--- src/rtl/rnbip_pkg.sv ---
// Shared RNBIP definitions: bubble opcode, opcode-class patterns, fetch state
// encoding and the instruction-length classifier used by fetch and decode.
package rnbip_pkg;

  localparam logic [7:0] NOP_OPCODE = 8'h00;

  localparam logic [7:0] OP_JUD = 8'h03;
  localparam logic [7:0] OP_CUD = 8'h05;

  // Five-bit prefixes of the operand-carrying opcode groups (low three bits free)
  localparam logic [4:0] PFX_JCD = 5'b0000_1;
  localparam logic [4:0] PFX_CCD = 5'b0011_0;
  localparam logic [4:0] PFX_MVI = 5'b0101_1;

  typedef enum logic {
    S_OP,
    S_OD
  } fetch_state_t;

  function automatic logic is_two_byte(input logic [7:0] opcode);
    logic imm_alu;
    // ADI..XRI: 1xxx_1xxx except the 1111_xxxx page
    imm_alu = opcode[7] && (opcode[6:4] != 3'b111) && opcode[3];
    return (opcode == OP_JUD) || (opcode == OP_CUD) ||
           (opcode[7:3] == PFX_JCD) || (opcode[7:3] == PFX_CCD) ||
           (opcode[7:3] == PFX_MVI) || imm_alu;
  endfunction

endpackage

--- src/rtl/instr_len_decode.sv ---
// Combinational opcode length classifier: two_byte = 1 when an operand byte follows.
module instr_len_decode
  import rnbip_pkg::*;
(
  input  logic [7:0] opcode,
  output logic       two_byte
);

  assign two_byte = is_two_byte(opcode);

endmodule

--- src/rtl/fetch_stage.sv ---
// RNBIP instruction-fetch stage: byte-serial fetch, one/two-byte assembly, stall
// and redirect-with-flush. Optional FETCH_PERF_CNT_EN adds issue/bubble counters.
module fetch_stage #(
  parameter int              PC_W       = 8,
  parameter logic [PC_W-1:0] RESET_PC   = '0,
  parameter logic [7:0]      NOP_OPCODE = rnbip_pkg::NOP_OPCODE
) (
  input  logic            clk,
  input  logic            rst,
  output logic [PC_W-1:0] imem_addr,
  input  logic [7:0]      imem_data,
  input  logic            stall,
  input  logic            redirect,
  input  logic [PC_W-1:0] redirect_pc,
  output logic [7:0]      if_opcode,
  output logic [7:0]      if_operand,
  output logic [PC_W-1:0] if_pc_next,
  output logic            if_valid
`ifdef FETCH_PERF_CNT_EN
  ,
  output logic [15:0]     perf_issued,
  output logic [15:0]     perf_bubbles
`endif
);

  import rnbip_pkg::*;

  fetch_state_t    state_q, state_d;
  logic [PC_W-1:0] pc_q, pc_d;
  logic [7:0]      hold_op_q, hold_op_d;
  logic [7:0]      opcode_q, opcode_d;
  logic [7:0]      operand_q, operand_d;
  logic [PC_W-1:0] pc_next_q, pc_next_d;
  logic            valid_q, valid_d;
  logic            two_byte;
  logic [PC_W-1:0] pc_inc;

  instr_len_decode u_len (
    .opcode   (imem_data),
    .two_byte (two_byte)
  );

  assign pc_inc = pc_q + 1'b1;

  always_comb begin
    state_d   = state_q;
    pc_d      = pc_q;
    hold_op_d = hold_op_q;
    opcode_d  = opcode_q;
    operand_d = operand_q;
    pc_next_d = pc_next_q;
    valid_d   = valid_q;
    if (redirect) begin
      // Flush: any half-assembled instruction is dropped
      pc_d      = redirect_pc;
      state_d   = S_OP;
      opcode_d  = NOP_OPCODE;
      operand_d = 8'h00;
      valid_d   = 1'b0;
    end else if (!stall) begin
      pc_d = pc_inc;
      case (state_q)
        S_OP: begin
          if (two_byte) begin
            hold_op_d = imem_data;
            opcode_d  = NOP_OPCODE;
            operand_d = 8'h00;
            valid_d   = 1'b0;
            state_d   = S_OD;
          end else begin
            opcode_d  = imem_data;
            operand_d = 8'h00;
            pc_next_d = pc_inc;
            valid_d   = 1'b1;
          end
        end
        S_OD: begin
          opcode_d  = hold_op_q;
          operand_d = imem_data;
          pc_next_d = pc_inc;
          valid_d   = 1'b1;
          state_d   = S_OP;
        end
        default: state_d = S_OP;
      endcase
    end
  end

  always_ff @(posedge clk) begin
    if (rst) begin
      state_q   <= S_OP;
      pc_q      <= RESET_PC;
      hold_op_q <= 8'h00;
      opcode_q  <= NOP_OPCODE;
      operand_q <= 8'h00;
      pc_next_q <= '0;
      valid_q   <= 1'b0;
    end else begin
      state_q   <= state_d;
      pc_q      <= pc_d;
      hold_op_q <= hold_op_d;
      opcode_q  <= opcode_d;
      operand_q <= operand_d;
      pc_next_q <= pc_next_d;
      valid_q   <= valid_d;
    end
  end

  assign imem_addr  = pc_q;
  assign if_opcode  = opcode_q;
  assign if_operand = operand_q;
  assign if_pc_next = pc_next_q;
  assign if_valid   = valid_q;

`ifdef FETCH_PERF_CNT_EN
  logic [15:0] issued_q, issued_d;
  logic [15:0] bubbles_q, bubbles_d;
  logic        load;

  // An edge "loads" the output bundle unless the stage is held by stall
  assign load = redirect || !stall;

  always_comb begin
    issued_d  = issued_q;
    bubbles_d = bubbles_q;
    if (load) begin
      if (valid_d) begin
        if (issued_q != 16'hFFFF) issued_d = issued_q + 16'd1;
      end else begin
        if (bubbles_q != 16'hFFFF) bubbles_d = bubbles_q + 16'd1;
      end
    end
  end

  always_ff @(posedge clk) begin
    if (rst) begin
      issued_q  <= 16'h0000;
      bubbles_q <= 16'h0000;
    end else begin
      issued_q  <= issued_d;
      bubbles_q <= bubbles_d;
    end
  end

  assign perf_issued  = issued_q;
  assign perf_bubbles = bubbles_q;
`endif

endmodule

--- config.mk ---
export PLATFORM = ihp-sg13g2
export DESIGN_NAME = fetch_stage
export DESIGN_NICKNAME = d
export VERILOG_FILES = /design/src/rtl/rnbip_pkg.sv /design/src/rtl/instr_len_decode.sv /design/src/rtl/fetch_stage.sv
export SDC_FILE = /design/constraint.sdc
export NUM_CORES = 1
export LEC_CHECK = 0
export BUFFER_PORTS_ARGS = -buffer_cell sg13g2_buf_2
export CORE_ASPECT_RATIO = 0.5
export CORE_MARGIN = 20
export CORE_UTILIZATION = 50
export CTS_CLUSTER_DIAMETER = 80
export CTS_CLUSTER_SIZE = 7
export DETAILED_ROUTE_END_ITERATION = 12
export GPL_TIMING_DRIVEN = 0
export HOLD_SLACK_MARGIN = 0.03
export PLACE_DENSITY = 0.78
export REMOVE_ABC_BUFFERS = 1
export SYNTH_ARGS = -nofsm -noshare
export SYNTH_HDL_FRONTEND = slang
export SYNTH_SLANG_ARGS = --single-unit
--- constraint.sdc ---
create_clock -name clk -period 1.35 [get_ports clk]
set_clock_uncertainty 0.2 [all_clocks]
set_input_delay 0.2025 -clock clk [delete_from_list [all_inputs] [get_ports clk]]
set_output_delay 0.2025 -clock clk [all_outputs]
set_load 0.05 [all_outputs]
# Yosys cells after proc, flatten, opt, wreduce, memory -nomap -nowiden
# Cells that the tools add are included.
dict set report classes {
  n_addsub 1
  n_mul 0
  div 0
  n_lt_le_gt_ge 0
  n_eq_ne 8
  shifts 0
  mux 11
  bitwise_logic 3
  n_reduce_logical 10
}
# op count
set op_table {}
lappend op_table {{one-hot mux 8 bit (2 select lines)} 3}
lappend op_table {{2-to-1 mux 8 bit} 4}
lappend op_table {{adder 8 x 1 -> 8 bit (second input constant)} 1}
lappend op_table {{== test 8 x 2 -> 1 bit (second input constant)} 1}
lappend op_table {{== test 8 x 3 -> 1 bit (second input constant)} 1}
lappend op_table {{== test 5 x 1 -> 1 bit (second input constant)} 1}
lappend op_table {{== test 5 x 3 -> 1 bit (second input constant)} 1}
lappend op_table {{== test 5 x 4 -> 1 bit (second input constant)} 1}
lappend op_table {{logical OR 1 bit} 5}
lappend op_table {{one-hot mux 1 bit (2 select lines)} 2}
lappend op_table {{AND reduction 4 bit} 1}
lappend op_table {{!= test 3 bit (second input constant)} 1}
lappend op_table {{inverter 1 bit} 3}
lappend op_table {{AND reduction 3 bit} 1}
lappend op_table {{logical AND 1 bit} 2}
lappend op_table {{2-to-1 mux 1 bit} 2}
lappend op_table {{!= test 2 x 1 -> 1 bit (second input constant)} 1}
lappend op_table {{!= test 2 bit (second input constant)} 1}
lappend op_table {{OR reduction 2 bit} 1}
dict set report totals {
  regBits 42
  latchBits 0
  mem_bits_rw 0
  mem_bits_ro 0
  word_cells 40
  n_memories 0
}

# Depth between registers and ports, before layout
# Gate-level depths: netlist (run 1).
dict set report depth {
  depth_word 8
  mapped_depth 7
  mapped_depth_nobuf 5
}

# Hierarchy
# Synthesis (run 1) repeated with hierarchy kept, for this count alone.
dict set report hier_totals {
  cells_unflattened 231
  area_unflattened_um2 3880.7
}
# module instances cells_each area_each_um2 seq_area_each_um2
set by_module_without_submodules {}
lappend by_module_without_submodules {fetch_stage 1 220 3775.5 2057.5}
lappend by_module_without_submodules {instr_len_decode 1 11 105.2 0.0}

# Worst setup path after synthesis (run 1)
# No wires, ideal clock.
dict set report synth_path {
  kind {input port to flip-flop}
  from {in imem_data[2]}
  to {reg hold_op_q[0]}
  t_arrival_ps 1153
  path_slack_ps -126
  path_stages 6
  cell_sequence {xor2_1 > nand3_1 > a221oi_1 > and2_1 > buf_8 > mux2_2}
}
dict set report synth_between {
  elab_chain_cells 7
  elab_cells_between_ends 8
  cone_classes {eq/ne: 2; reduce/logical: 6}
}
# element line_no
set synth_lines {}
lappend synth_lines {{start, declared} fetch_stage.sv:11} ;# input logic [7:0] imem_data,
lappend synth_lines {{== test 8 x 2 -> 1 bit or == test 8 x 3 -> 1 bit (tied branches)} rnbip_pkg.sv:24} ;# return (opcode == OP_JUD) || (opcode == OP_CUD) ||
lappend synth_lines {{logical OR 1 bit (*) (2 in a row)} rnbip_pkg.sv:24}
lappend synth_lines {{logical OR 1 bit (*) (2 in a row)} rnbip_pkg.sv:25} ;# (opcode[7:3] == PFX_JCD) || (opcode[7:3] == PFX_CCD) ||
lappend synth_lines {{logical OR 1 bit (*)} rnbip_pkg.sv:26} ;# (opcode[7:3] == PFX_MVI) || imm_alu;
lappend synth_lines {{AND reduction 4 bit (no line) (*)} --}
lappend synth_lines {{end signal, assigned} fetch_stage.sv:101} ;# hold_op_q <= hold_op_d;
lappend synth_lines {{end, declared} fetch_stage.sv:30} ;# logic [7:0] hold_op_q, hold_op_d;
# Every way passes the cells marked *; elsewhere a longest branch is shown, timed or not.
# A chain may end at the register's enable or synchronous reset.

# Worst setup path in the final report (run 1)
# Ends and elaborated chain as after synthesis.

==> results.cfg, run 1 <==
[finish]
n_antenna_cell = 0
syn_to_final_growth_pct = 34.64
finalNonFillerCells = 397
seq_area_um2 = 2067
final_common_cell = buf_2
final_cell_mix = 54 x buf_2, 42 x tiehi, 37 x dfrbpq_1, 36 x nor2_1, 22 x nor2b_1
final_nets = 413
stdcell_area_um2 = 5677
n_fill_cell = 380
multi_input_area_um2 = 2005
drive_gt1_share_pct = 23.68

[cts]
htree_num_levels = 3
numCtsBuffers = 9
cts_sinks = 42
root_buffer = buf_4
cts_buffer_depth = 2
insertion_delay_ns = 0.23
clk_pin_slew_worst_paths_ns = 0.04
cts_tree = done

[yosys]
synth-seq-cells = 42
syn-cell-area_um2 = 4217
synth_warnings = 1
ys_seq_area_share_pct = 48.80
synth.area.mux_share_pct = 6.326
syn_area_per_cell_um2 = 16.41
synthCells = 257
synth_comb_area_leader = simple AND/OR/NAND/NOR gates
synthXorXnorAreaFrac_pct = 5.164
synthDistinctLibCells = 27
synthSimpleGateAreaFrac_pct = 21.90
synth-compound-area-share_pct = 13.29

[global_routing]
grt_pass1_wl_um = 13800
grt_overflow = 0
grt_max_degree = 9
grtUsageTotal_pct = 6.962
grt_pass1_vias = 2108
antenna_found_initial = 0

[floorplanning]
die_area_um2 = 17830
die_w_um = 169.9
num_rows = 16
nWellTaps = 0
core_area_um2 = 7838
ios = 53
die_h_um = 104.9
initial_core_util_pct = 53.80

[placement]
place_ws_ns = -0.5763
placedCellCount = 353
hpwl_um = 6747
place.gp.congestion = 0.4836
io_buffer_count = 52
dpl_cell_area_um2 = 4991

[detailed_routing]
drt_iter0_drc = 147
wl_metal3_um = 3728
wl_metal4_um = 222
drc = 0
wl_um = 9189
drt_pass1_iterations = 4
final_antenna_net_count = 0
via_per_inst = 5.332
wire_per_inst_um = 23.15
vias = 2117
metal2_length_um = 5237

[sta]
hold_violations = 0
min_period_ns = 1.286
slew_headroom_pct = 91.48
drv_slew = 0
worstMarginPinSlew_ns = 0.2138
fin_hold_ws_ns = 0.06429
setup_viol = 0
min_period_over_period_pct = 95.28
drv_fanout = 0
layout_setup_ws_ns = 0.06371
max_freq_ghz = 0.7774

[pwr]
seqPwrFrac_pct = 65.9
peakVddDrop_uv = 6543
p_comb_share_pct = 13.6
cellLeakagePower_nw = 166.9
p_int_mw = 2.151
switching_share_pct = 19.25
power_mw = 2.664
p_sw_uw = 512.8
power_frac_clock_pct = 20.5
p_per_area_nw_per_um2 = 469.3

[min_path]
hold_depth = 3
hold_start = imem_data[2]
hold_path_class = in -> reg
hold_end = hold_op_q[2]$_SDFFE_PP0P_

[outcome]
status = finished clean

[worst_setup_path]
r2r-end = if_pc_next[3]$_SDFFE_PP0P_
crit_arrival_ns = 1.20
r2r_start = imem_addr[0]$_SDFFE_PP0P_
worstSetupPathType = in -> reg
cp.required_ns = 1.26
reg2reg_slack_ns = 0.11
reg2reg_depth = 6
endpoint_kind = flip-flop
cp-start-kind = input port
cp_max_fo = 8

[job]
cap_violations = 0
[registers in the layout, indices dropped and copies added (netlist names)]
| register | flops |
|---|---|
| if_opcode | 8 |
| if_valid | 1 |
| state_q | 1 |
| hold_op_q | 8 |
| if_pc_next | 8 |
| imem_addr | 8 |
| if_operand | 8 |
[worst max-delay path, cell delays in order]
cell	delay, ns
buf_8	0.05
xor2_1	0.12
nand3_1	0.12
a221oi_1	0.24
and2_2	0.25
mux2_2	0.21
[layout make-up]
type | instances | area share [%]
flip-flops and latches | 42 | 36.40
multi-input cells | 189 | 35.31
repair buffers | 101 | 19.27
tie cells | 42 | 5.369
clock buffers | 9 | 2.301
inverters | 8 | 0.7670
clock inverters | 6 | 0.5753
[through the flow]
stage / utilization (%) / setup TNS [ns]
floorplan: - / -2.115
global placement: 61.83 / -10.95
detailed placement: 63.68 / -12.42
CTS: 70.72 / 0
global route: 72.43 / -0.001965
finish: 72.43 / 0
[repair_timing]
action / CTS / global route
gates cloned: 0 / 0
setup endpoints to repair: 31 / 31
resized for setup: 15 / 16
hold buffers: 16 / 1
endpoints found under the hold margin: 25 / 1
setup buffers: 8 / 7
pin swaps: 3 / 6
[how the worst max path moves through the flow]
| stage | from | to | slack (ns) | cells after the start |
|---|---|---|---|---|
| floorplan | imem_addr[0]$_SDFFE_PP0P_ | imem_addr[7]$_SDFFE_PP0P_ | -0.18 | 5 |
| CTS | rst | if_opcode[5]$_SDFFE_PP0N_ | 0.004 | 8 |
| detailed placement | rst | if_opcode[5]$_SDFFE_PP0N_ | -0.58 | 8 |
| finish | imem_data[2] | hold_op_q[0]$_SDFFE_PP0P_ | 0.06 | 6 |
| global route | imem_data[2] | hold_op_q[0]$_SDFFE_PP0P_ | -0.001 | 6 |
| global placement | imem_data[1] | hold_op_q[6]$_SDFFE_PP0P_ | -0.53 | 6 |
[layer usage]
metal / global-route usage (%) / up-vias / share of wire [%]
Metal5: 0 / - / 0
Metal4: 0 / 0 / 2.4
Metal3: 10.42 / 57 / 41
Metal2: 18.52 / 915 / 57
Metal1: - / 1145 / -
[logic make-up after synthesis]
logic type | after synthesis
simple gates | 108
compound gates | 52
flops | 42
buf+inv | 25
xor+xnor | 15
mux | 14
other cells | 1
[cell usage after synthesis]
library cell  count  area, um^2
nand2_1          14       101.6
nand3b_1          3       38.10
nand4_1           2       21.77
nor2_1           38       275.8
inv_1             8       43.55
mux2_1            7       127.0
o21ai_1          10       90.72
nand3_1           4       36.29
dfrbpq_1         42        2058
xor2_1            6       87.09
a22oi_1          14       151.9
and2_1            3       27.22
a21o_1           10       127.0
nor3_1            7       63.50
and3_1            2       25.40
or2_1             2       18.14
buf_1            16       116.1
nor2b_1          22       199.6
a21oi_1          13       117.9
xnor2_1           9       130.6
nor4_1            2       21.77
buf_8             1       23.59
nor4_2            1       21.77
tiehi             1       7.258
a221oi_1          5       72.58
nand2b_1          8       72.58
mux2_2            7       139.7
[power by group through the flow]
stage	logic [mW]	registers, mW	clock network, mW
after floorplan	0.127	1.83	0
after global placement	0.278	1.78	0
after detailed placement	0.298	1.78	0
after CTS	0.340	1.75	0.570
after global routing	0.391	1.76	0.603
final	0.362	1.76	0.546
Note: power is estimated with default switching activity, not from simulation.
==> inputs of run 2 (changes only) <==
--- a/config.mk
+++ b/config.mk
@@ -5,16 +5,17 @@
 export SDC_FILE = /design/constraint.sdc
 export NUM_CORES = 1
 export LEC_CHECK = 0
+export ABC_AREA = 1
 export BUFFER_PORTS_ARGS = -buffer_cell sg13g2_buf_2
 export CORE_ASPECT_RATIO = 0.5
 export CORE_MARGIN = 20
-export CORE_UTILIZATION = 50
+export CORE_UTILIZATION = 49
 export CTS_CLUSTER_DIAMETER = 80
 export CTS_CLUSTER_SIZE = 7
 export DETAILED_ROUTE_END_ITERATION = 12
 export GPL_TIMING_DRIVEN = 0
 export HOLD_SLACK_MARGIN = 0.03
-export PLACE_DENSITY = 0.78
+export PLACE_DENSITY = 0.77
 export REMOVE_ABC_BUFFERS = 1
 export SYNTH_ARGS = -nofsm -noshare
 export SYNTH_HDL_FRONTEND = slang
==> run 2 against run 1 <==
Net effect: synthesized cell count decreased by 4.3%; critical endpoint is now if_pc_next[7]$_SDFFE_PP0P_; critical path depth increased by 3; die area decreased by 4.1%; via count decreased by 2.4%; highest routed layer is now Metal5; global-route usage decreased by 0.12 points.
==> results.cfg, run 2 <==
[finish]
finalNonFillerCells = 382
final_util_pct = 72.60
final_common_cell = buf_2
final_nets = 398
drive_gt1_share_pct = 28.27
n_fill_cell = 331
final_cell_mix = 55 x buf_2, 42 x tiehi, 39 x dfrbpq_1, 31 x nor2_1, 30 x nand2_1
syn_to_final_growth_pct = 33.19
n_antenna_cell = 0

[placement]
io_buffer_count = 52
placedCellCount = 346
place.gp.congestion = 0.5271
hpwl_um = 6303

[detailed_routing]
wire_per_inst_um = 22.13
vias = 2067
final_antenna_net_count = 0
drt_pass1_iterations = 4
wl_metal3_um = 3481
drt_iter0_drc = 144
wl_metal4_um = 317
metal2_length_um = 4638
drc = 0
via_per_inst = 5.411
wl_um = 8453

[yosys]
synth_most_common_cell = dfrbpq_1
synthTopCellsByCount = 42 x dfrbpq_1, 31 x nor2_1, 30 x nand2_1
synthFlopType = dfrbpq_1
synth_top_area_cell = dfrbpq_1
synth-seq-cells = 42
ys_seq_area_share_pct = 52.95
synthCells = 246
synth_top_area_share_pct = 52.95
synth_warnings = 1
syn-cell-area_um2 = 3886
yosys-top-cells-area = dfrbpq_1 53%, a22oi_1 6.1%, nor2_1 5.8%
syn_area_per_cell_um2 = 15.80
synthDistinctLibCells = 28

[floorplanning]
initial_core_util_pct = 54.50
die_w_um = 166.0
core_area_um2 = 7131
die_area_um2 = 17090
num_rows = 15
die_h_um = 103.0
ios = 53
nWellTaps = 0

[pwr]
seqPwrFrac_pct = 67.4
switching_share_pct = 19.07
cellLeakagePower_nw = 153.8
p_sw_uw = 495.8
p_int_mw = 2.104
p_per_area_nw_per_um2 = 502.2
power_frac_clock_pct = 21.0
peakVddDrop_uv = 5657
p_comb_share_pct = 11.6
power_mw = 2.600

[worst_setup_path]
worstPathCellList = nand2_2 > nor2b_2 > nand2_2 > nor2b_2 > nand3_1 > nand2_1 > nor2b_2 > nand2_1 > a21oi_1
cp.required_ns = 1.26
cp_top_family = simple AND/OR/NAND/NOR gates
max_stage_delay_ns = 0.21
cp_max_fo = 5
crit_arrival_ns = 1.17
critPathMostFrequentCell = nor2b_2
worstSetupPathType = reg -> reg
cp-start-kind = flip-flop
critPathSlowestCell = dfrbpq_2
endpoint_kind = flip-flop
path_buf_inv = 0

[min_path]
hold_path_class = in -> reg

[sta]
min_period_ns = 1.266
setup_viol = 0
min_period_over_period_pct = 93.80
worstMarginPinSlew_ns = 0.3140
drv_fanout = 0
fin_hold_ws_ns = 0.06812
max_freq_ghz = 0.7897
grt_setup_unrepaired = false
tns_ns = 0
hold_violations = 0
drv_slew = 0
slew_headroom_pct = 87.48

[global_routing]
grt_max_degree = 9
grtUsageTotal_pct = 6.847
grt_pass1_vias = 2119
antenna_found_initial = 0
grt_pass1_wl_um = 13240
grt_overflow = 0

[cts]
numCtsBuffers = 9
clk_pin_slew_worst_paths_ns = 0.04
cts_sinks = 42
insertion_delay_ns = 0.23
cts_buffer_depth = 2
htree_num_levels = 3
cts_tree = done
root_buffer = buf_4

[job]
cap_violations = 0

[outcome]
status = finished clean
==> run 2: per-stage QoR <==
step	setup WS (ns)	instance area, um^2
5_1_grt	0.004623	5176
2_1_floorplan	-0.1537	4068
3_5_place_dp	-0.4258	4670
3_3_place_gp	-0.6245	4540
4_1_cts	0.005065	5117
6_report	0.08376	5176
==> run 2: cell type report <==
cell class                 instances  area [um^2]  area share, %
clock buffer                       9        130.6          2.524
multi-input combinational        168         1571          30.35
inverter                          24        137.9          2.664
sequential                        42         2063          39.85
tie                               42        304.8          5.889
clock inverter                     6        32.66         0.6309
timing repair buffer              91        936.2          18.09
==> run 2: worst register-to-register path: stages, from the launching register on <==
cell	delay [ns]
dfrbpq_2	0.21
nand2_2	0.07
nor2b_2	0.09
nand2_2	0.07
nor2b_2	0.09
nand3_1	0.12
nand2_1	0.06
nor2b_2	0.11
nand2_1	0.06
a21oi_1	0.08
==> run 2: layer usage <==
metal | part of all wire, % | up-vias | track usage, %
Metal5 | 0.18 | - | 0
Metal4 | 3.8 | 2 | 0.1873
Metal3 | 41 | 64 | 10.36
Metal2 | 55 | 926 | 17.84
Metal1 | - | 1075 | -
==> run 2: final timing paths <==
path / startpoint / cells past startpoint / slack [ns] / to
worst max-delay path: imem_addr[1]$_SDFFE_PP0P_ / 9 / 0.08 / if_pc_next[7]$_SDFFE_PP0P_
worst min-delay path: redirect_pc[7] / 4 / 0.07 / imem_addr[7]$_SDFFE_PP0P_
worst max register to register: imem_addr[1]$_SDFFE_PP0P_ / 9 / 0.08 / if_pc_next[7]$_SDFFE_PP0P_
worst min register to register: if_pc_next[0]$_SDFFE_PP0P_ / 2 / 0.09 / if_pc_next[0]$_SDFFE_PP0P_
==> run 2: cells by family after synthesis <==
group	Yosys count	share of synthesized area, %
other cells	1	0.1868
flops	42	52.95
simple gates	117	26.15
compound gates	51	14.17
buf+inv	35	6.537
==> run 2: what timing repair did <==
| action | CTS | global route |
|---|---|---|
| endpoints found under the setup margin | 17 | 19 |
| hold endpoints to repair | 32 | 2 |
| pin swaps | 0 | 1 |
| setup buffers | 1 | 4 |
| resized for setup | 6 | 7 |
| hold buffers | 16 | 1 |
==> run 2: power by group through the flow <==
stage	combinational, mW	sequential, mW	clock (mW)
4_1_cts	0.292	1.75	0.568
5_1_grt	0.329	1.75	0.607
2_1_floorplan	0.108	1.82	0
3_5_place_dp	0.260	1.77	0
3_3_place_gp	0.241	1.77	0
6_report	0.302	1.75	0.545
